`config.mk`:
```
export PLATFORM = asap7
export DESIGN_NAME = bridge_buffer_ctrl
export DESIGN_NICKNAME = d
export VERILOG_FILES = /design/src/rtl/bridge_buffer_ctrl.sv
export SDC_FILE = /design/constraint.sdc
export NUM_CORES = 1
export LEC_CHECK = 0
export ABC_AREA = 1
export BUFFER_PORTS_ARGS = -buffer_cell BUFx2_ASAP7_75t_R
export CORE_MARGIN = 1
export CORE_UTILIZATION = 57
export CORNER = BC
export DETAILED_ROUTE_END_ITERATION = 7
export PLACE_DENSITY = 0.92
export SYNTH_ARGS = -nofsm -noshare
export SYNTH_HDL_FRONTEND = slang
export SYNTH_HIERARCHICAL = 1
export SYNTH_MINIMUM_KEEP_SIZE = 0
export SYNTH_SLANG_ARGS = --single-unit
```
`constraint.sdc`:
```
# times in ps, capacitances in fF
create_clock -name clk -period 380 [get_ports clk]
set_input_delay 76 -clock clk [delete_from_list [all_inputs] [get_ports clk]]
set_output_delay 76 -clock clk [all_outputs]
set_load 0.5 [all_outputs]
```
`src/rtl/bridge_buffer_ctrl.sv`:
```
// ---------------------------------------------------------------------------
// bridge_buffer_ctrl
//   Control side of the west/north bridge buffer pair that sits between the
//   linear-projection producer and the systolic array. One tile at a time:
//   FILL (both sides written independently with a ready handshake), WAIT_SA
//   (hold until the array is ready), DRAIN (every stored word is read out
//   MODULES times, once per slice), FLUSH (let the read-latency pipeline
//   empty), then back to FILL with a one-cycle tile_done pulse.
//
// Ports
//   clk, rst_n              clock, asynchronous active-low reset
//   w_in_valid/w_in_ready   west producer handshake (ready only while filling)
//   n_in_valid/n_in_ready   north producer handshake
//   sa_ready                systolic array ready to start a drain
//   *_bank0_ena/wea/addra   buffer port A (write) controls per side
//   *_bank0_enb/addrb       buffer port B (read) controls per side
//   *_slicing_idx           slice select aligned with buffer dout
//   *_out_valid             buffer dout valid, RD_LATENCY after enb
//   tile_done               one-cycle pulse after the last valid beat
// ---------------------------------------------------------------------------

// One side (west or north) of the bridge: write counter with registered
// ready, read word/slice sequencer, and the read-latency alignment pipeline.
module bridge_side #(
  parameter int DEPTH      = 12,
  parameter int MODULES    = 4,
  parameter int AW         = 8,
  parameter int SW         = 2,
  parameter int RD_LATENCY = 2
) (
  input  logic          clk,
  input  logic          rst_n,
  input  logic          fill,
  input  logic          drain,
  input  logic          clear,
  input  logic          in_valid,
  output logic          in_ready,
  output logic          ena,
  output logic          wea,
  output logic [AW-1:0] addra,
  output logic          enb,
  output logic [AW-1:0] addrb,
  output logic [SW-1:0] slicing_idx,
  output logic          out_valid,
  output logic          full_next,
  output logic          issue_done_next,
  output logic          pending
);
  localparam logic [AW:0]   DEPTH_C    = (AW+1)'(DEPTH);
  localparam logic [AW-1:0] LAST_WORD  = AW'(DEPTH - 1);
  localparam logic [SW-1:0] LAST_SLICE = SW'(MODULES - 1);
  // Every pipeline stage except the output one; the output stage may still
  // be presenting the final beat on the cycle we leave FLUSH.
  localparam logic [RD_LATENCY-1:0] PEND_MASK = {RD_LATENCY{1'b1}} >> 1;

  logic [AW:0]           wr_cnt_reg, wr_cnt_next;
  logic                  ready_reg;
  logic                  accept;
  logic [AW-1:0]         word_reg;
  logic [SW-1:0]         slice_reg;
  logic                  done_reg;
  logic                  issue;
  logic                  last_slice;
  logic [RD_LATENCY-1:0] v_pipe_reg;
  logic [SW-1:0]         s_pipe_reg [RD_LATENCY];

  // Write side. The counter is one bit wider than the address so that
  // "full" (count == DEPTH) is representable for any DEPTH.
  assign accept      = fill && in_valid && ready_reg;
  assign wr_cnt_next = clear ? '0 : wr_cnt_reg + {{AW{1'b0}}, accept};
  assign full_next   = (wr_cnt_next == DEPTH_C);

  always_ff @(posedge clk or negedge rst_n) begin
    if (!rst_n) begin
      wr_cnt_reg <= '0;
      ready_reg  <= 1'b0;
    end else begin
      wr_cnt_reg <= wr_cnt_next;
      // Staying in FILL while this side still has room, or re-entering FILL.
      ready_reg  <= (fill && !full_next) || clear;
    end
  end

  assign in_ready = ready_reg;
  assign ena      = accept;
  assign wea      = accept;
  assign addra    = wr_cnt_reg[AW-1:0];

  // Read side: slice is the fast counter, word the slow one.
  assign issue           = drain && !done_reg;
  assign last_slice      = (slice_reg == LAST_SLICE);
  assign issue_done_next = done_reg || (issue && last_slice && (word_reg == LAST_WORD));

  always_ff @(posedge clk or negedge rst_n) begin
    if (!rst_n) begin
      word_reg  <= '0;
      slice_reg <= '0;
      done_reg  <= 1'b0;
    end else if (clear) begin
      word_reg  <= '0;
      slice_reg <= '0;
      done_reg  <= 1'b0;
    end else if (issue) begin
      if (last_slice) begin
        slice_reg <= '0;
        if (word_reg == LAST_WORD) begin
          done_reg <= 1'b1;
        end else begin
          word_reg <= word_reg + 1'b1;
        end
      end else begin
        slice_reg <= slice_reg + 1'b1;
      end
    end
  end

  assign enb   = issue;
  assign addrb = word_reg;

  // Alignment pipeline. Slice stages only load on a valid beat, so the
  // output stage naturally holds the last issued slice between beats.
  always_ff @(posedge clk or negedge rst_n) begin
    if (!rst_n) begin
      v_pipe_reg <= '0;
      for (int i = 0; i < RD_LATENCY; i++) begin
        s_pipe_reg[i] <= '0;
      end
    end else begin
      v_pipe_reg[0] <= issue;
      if (issue) begin
        s_pipe_reg[0] <= slice_reg;
      end
      for (int i = 1; i < RD_LATENCY; i++) begin
        v_pipe_reg[i] <= v_pipe_reg[i-1];
        if (v_pipe_reg[i-1]) begin
          s_pipe_reg[i] <= s_pipe_reg[i-1];
        end
      end
    end
  end

  assign out_valid   = v_pipe_reg[RD_LATENCY-1];
  assign slicing_idx = s_pipe_reg[RD_LATENCY-1];
  assign pending     = |(v_pipe_reg & PEND_MASK);
endmodule

module bridge_buffer_ctrl #(
  parameter int W_TOTAL_DEPTH   = 12,
  parameter int N_TOTAL_DEPTH   = 12,
  parameter int W_TOTAL_MODULES = 4,
  parameter int N_TOTAL_MODULES = 4,
  parameter int ADDR_WIDTH_W    = 8,
  parameter int ADDR_WIDTH_N    = 8,
  parameter int RD_LATENCY      = 2
) (
  input  logic                               clk,
  input  logic                               rst_n,
  input  logic                               w_in_valid,
  output logic                               w_in_ready,
  input  logic                               n_in_valid,
  output logic                               n_in_ready,
  input  logic                               sa_ready,
  output logic                               w_bank0_ena,
  output logic                               w_bank0_wea,
  output logic [ADDR_WIDTH_W-1:0]            w_bank0_addra,
  output logic                               w_bank0_enb,
  output logic [ADDR_WIDTH_W-1:0]            w_bank0_addrb,
  output logic [$clog2(W_TOTAL_MODULES)-1:0] w_slicing_idx,
  output logic                               n_bank0_ena,
  output logic                               n_bank0_wea,
  output logic [ADDR_WIDTH_N-1:0]            n_bank0_addra,
  output logic                               n_bank0_enb,
  output logic [ADDR_WIDTH_N-1:0]            n_bank0_addrb,
  output logic [$clog2(N_TOTAL_MODULES)-1:0] n_slicing_idx,
  output logic                               w_out_valid,
  output logic                               n_out_valid,
  output logic                               tile_done
);
  typedef enum logic [1:0] {S_FILL, S_WAIT_SA, S_DRAIN, S_FLUSH} state_t;

  state_t state_reg, state_next;
  logic   fill, drain, clear;
  logic   tile_done_reg;
  logic   w_full_next, n_full_next;
  logic   w_issue_done_next, n_issue_done_next;
  logic   w_pending, n_pending;

  always_ff @(posedge clk or negedge rst_n) begin
    if (!rst_n) begin
      state_reg     <= S_FILL;
      tile_done_reg <= 1'b0;
    end else begin
      state_reg     <= state_next;
      // Pulses on the first FILL cycle of the next tile.
      tile_done_reg <= clear;
    end
  end

  always_comb begin
    state_next = state_reg;
    clear      = 1'b0;
    case (state_reg)
      S_FILL:    if (w_full_next && n_full_next) state_next = S_WAIT_SA;
      S_WAIT_SA: if (sa_ready) state_next = S_DRAIN;
      S_DRAIN:   if (w_issue_done_next && n_issue_done_next) state_next = S_FLUSH;
      S_FLUSH: begin
        if (!w_pending && !n_pending) begin
          state_next = S_FILL;
          clear      = 1'b1;
        end
      end
      default:   state_next = S_FILL;
    endcase
  end

  assign fill      = (state_reg == S_FILL);
  assign drain     = (state_reg == S_DRAIN);
  assign tile_done = tile_done_reg;

  bridge_side #(
    .DEPTH      (W_TOTAL_DEPTH),
    .MODULES    (W_TOTAL_MODULES),
    .AW         (ADDR_WIDTH_W),
    .SW         ($clog2(W_TOTAL_MODULES)),
    .RD_LATENCY (RD_LATENCY)
  ) u_west (
    .clk             (clk),
    .rst_n           (rst_n),
    .fill            (fill),
    .drain           (drain),
    .clear           (clear),
    .in_valid        (w_in_valid),
    .in_ready        (w_in_ready),
    .ena             (w_bank0_ena),
    .wea             (w_bank0_wea),
    .addra           (w_bank0_addra),
    .enb             (w_bank0_enb),
    .addrb           (w_bank0_addrb),
    .slicing_idx     (w_slicing_idx),
    .out_valid       (w_out_valid),
    .full_next       (w_full_next),
    .issue_done_next (w_issue_done_next),
    .pending         (w_pending)
  );

  bridge_side #(
    .DEPTH      (N_TOTAL_DEPTH),
    .MODULES    (N_TOTAL_MODULES),
    .AW         (ADDR_WIDTH_N),
    .SW         ($clog2(N_TOTAL_MODULES)),
    .RD_LATENCY (RD_LATENCY)
  ) u_north (
    .clk             (clk),
    .rst_n           (rst_n),
    .fill            (fill),
    .drain           (drain),
    .clear           (clear),
    .in_valid        (n_in_valid),
    .in_ready        (n_in_ready),
    .ena             (n_bank0_ena),
    .wea             (n_bank0_wea),
    .addra           (n_bank0_addra),
    .enb             (n_bank0_enb),
    .addrb           (n_bank0_addrb),
    .slicing_idx     (n_slicing_idx),
    .out_valid       (n_out_valid),
    .full_next       (n_full_next),
    .issue_done_next (n_issue_done_next),
    .pending         (n_pending)
  );
endmodule

```
==> results.sh <==
export IMPL_status="finished, final reports clean"
export IMPL_cts_buffers_inserted=9
export IMPL_grtUsageTotal=0.0866
export IMPL_core_area_um2=84.8
export IMPL_drc=0
export IMPL_worst_pin_slew_ps=192
export IMPL_powerDensity_mw_per_mm2=17600
export IMPL_worstHoldPathType="flop to flop"
export IMPL_cts_sinks=57
export IMPL_wirelength_um=832
export IMPL_period_needed_ps=328
export IMPL_grt_max_degree=58
export IMPL_vdd_drop_max_mv=4.14
export IMPL_m4_length_um=73
export IMPL_drtPass1Iterations=4
export IMPL_period_share=0.862
export IMPL_m2Wirelength_um=284
export IMPL_p_leak_nw=26.7
export IMPL_yosys_most_used_dff="DFFASRHQNx1"
export IMPL_yosysSeqAreaShare=0.441
export IMPL_wl_per_cell_um=1.57
export IMPL_floorplan_rows=34
export IMPL_synth_area_leader_cell="DFFASRHQNx1"
export IMPL_synth_comb_area_leader="simple AND/OR/NAND/NOR gates"
export IMPL_fp_dieH_um=11.3
export IMPL_grt_pass1_wl_um=1410
export IMPL_clkSlewWorstSetupHoldPaths_ps=21
export IMPL_r2r_cells=14
export IMPL_crit_type="flop to flop"
export IMPL_synth_cells=368
export IMPL_hold_path_depth=2
export IMPL_holdPathEnd="u_north/slicing_idx[1]$_DFFE_PN0P_"
export IMPL_hold_start="u_north/slicing_idx[1]$_DFFE_PN0P_"
export IMPL_nNetsFinal=463
export IMPL_hold_viol_final=0
export IMPL_max_freq_ghz=3.05
export IMPL_m3RoutedLength_um=443
export IMPL_finClkSkew_ps=3.07
export IMPL_synth_area_leaders="DFFASRHQNx1, NAND2x1, NOR2x1"
export IMPL_cts_buffer_depth=2
export IMPL_viasPerCell=6.00
export IMPL_reg2reg_from="u_north/v_pipe_reg[0]$_DFF_PN0_"
export IMPL_fp_dieW_um=11.3
export IMPL_synthArstFlopShare=1.00
export IMPL_synth_area_per_cell_um2=0.133
export IMPL_io_buffers=51
export IMPL_grt_pass1_vias=3207
export IMPL_r2r_slack_ps=52
export IMPL_antenna_cells=0
export IMPL_dieArea_um2=127
export IMPL_syn_area_um2=49.0
export IMPL_cts_resized=0
export IMPL_slew_headroom=0.400
export IMPL_gp_routability_congestion=0.551
export IMPL_io_pins=52
export IMPL_yosysWarnings=34
export IMPL_areaGrowthSynthToFinish_pct=16.2
export IMPL_drv_cap=0
export IMPL_path_max_fanout=13
export IMPL_yosys_area_share_xor_xnor=0.00654
export IMPL_cts_tree="done"
export IMPL_clock_latency_ps=44
export IMPL_cts_root_buf="BUFx2"
export IMPL_maxSlewViolCount=0
export IMPL_synth_cell_types=29
export IMPL_tns_ps=0
export IMPL_h_tree_depth=3
export IMPL_synth_top_area_frac=0.441
export IMPL_cp_end_kind="flop"
export IMPL_synth_compound_area_frac=0.145
export IMPL_layout_drive_gt1_share=0.255
export IMPL_ys_ff_latch=57
export IMPL_synth_fa_ha_area_frac=0
export IMPL_crit_arrival_ps=359
export IMPL_yosysMostFrequentCell="INVx1"
export IMPL_r2r_end="state_reg[1]$_DFFE_PN0P_"
export IMPL_synth_simple_area_share=0.296
export IMPL_vias=3187
export IMPL_grt_setup_unrepaired="false"
export IMPL_dp_hpwl_um=640
export IMPL_synth_top_cells_by_count="INVx1, DFFASRHQNx1, NAND2x1"
export IMPL_stdcell_area_um2=57.0
export IMPL_crit_required_ps=411
export IMPL_initialDrtViolationCount=56
export IMPL_start_util=0.578
export IMPL_final_setup_viol_count=0
export IMPL_final_util=0.672
export IMPL_cts_setup_buffers=0
export IMPL_ant_nets=0
export IMPL_place_area_um2=55.1
export IMPL_ctsHoldBuffers=0
export IMPL_grt_overflow_total=0
export IMPL_crit_path_start_kind="flop"
## placed cells by master (no fill, tap or decap), types with 2 or more instances in the layout
cell type	n
AND3x1	16
BUFx12	3
AO21x1	16
OAI21x1	24
NAND3x1	5
NAND3x2	2
BUFx8	2
NOR3x1	3
DFFASRHQNx1	57
TIEHIx1	57
INVx3	3
OR3x1	2
AND2x2	17
INVx2	3
NOR2x1	35
NAND2x2	5
AOI21x1	18
INVx1	67
NAND2x1	42
NOR3x2	2
AND4x1	2
OA21x2	2
OA211x2	4
BUFx2	62
OR2x2	2
NOR2x2	6
XOR2x2	2
## stage by stage
step	power (W)	std cells	hold slack, ps	setup slack [ps]
floorplan	0.000748	422	45.3	98.9
global placement	0.000806	515	46.8	69.6
detailed placement	0.000816	515	47.1	58.3
CTS	0.00101	531	46.9	53.9
global route	0.00104	531	48.4	40.1
finish	0.00100	531	46.9	52.3
## worst max-delay path, stage by stage (launching register included)
cell and delay (ps):
DFFASRHQNx1 57, INVx1 22, NOR2x1 19, AND2x2 34
INVx1 50, OAI21x1 23, OAI21x1 13, NOR2x1 11
NAND3x1 18, NOR2x1 11, NAND2x1 15, NAND2x1 9
NAND2x1 12, OAI21x1 9, OAI21x1 7
## metal layers
layer,track usage,share of wire
M2,0.178,0.34
M3,0.186,0.53
M4,0.0255,0.088
M5,0.0328,0.036
M6,0,0
M7,0,0
## cell type report
| cell class | instances | area [um2] |
|---|---|---|
| clock buffer | 16 | 1.85 |
| fill | 443 | 27.8 |
| inverter | 73 | 3.32 |
| multi-input combinational | 208 | 21.9 |
| sequential | 57 | 21.6 |
| tap | 68 | 1.98 |
| tie | 57 | 2.49 |
| timing repair buffer | 52 | 3.81 |
## report_power, final
part	switching (W)	internal [W]
clock network	0.0000804	0.000114
registers	0.0000803	0.000285
logic	0.000259	0.000186
## how the worst max path moves through the flow
stage                                               start                  endpoint  slack [ps]  depth (start not counted)
final                     u_north/v_pipe_reg[0]$_DFF_PN0_  state_reg[1]$_DFFE_PN0P_          52                         14
after global routing      u_north/v_pipe_reg[0]$_DFF_PN0_  state_reg[1]$_DFFE_PN0P_          40                         14
after CTS                 u_north/v_pipe_reg[0]$_DFF_PN0_  state_reg[1]$_DFFE_PN0P_          54                         14
after detailed placement  u_north/v_pipe_reg[0]$_DFF_PN0_  state_reg[1]$_DFFE_PN0P_          58                         14
after global placement    u_north/v_pipe_reg[0]$_DFF_PN0_  state_reg[1]$_DFFE_PN0P_          70                         14
after floorplan           u_north/v_pipe_reg[0]$_DFF_PN0_  state_reg[1]$_DFFE_PN0P_          99                         14
## logic make-up after synthesis
family / count (synthesis)
AND/OR/NAND/NOR: 141
buffers and inverters: 100
AO/OA/AOI/OAI: 65
flip-flops: 57
other: 3
XOR/XNOR: 2
No activity file was read; power rests on OpenSTA's default activity.
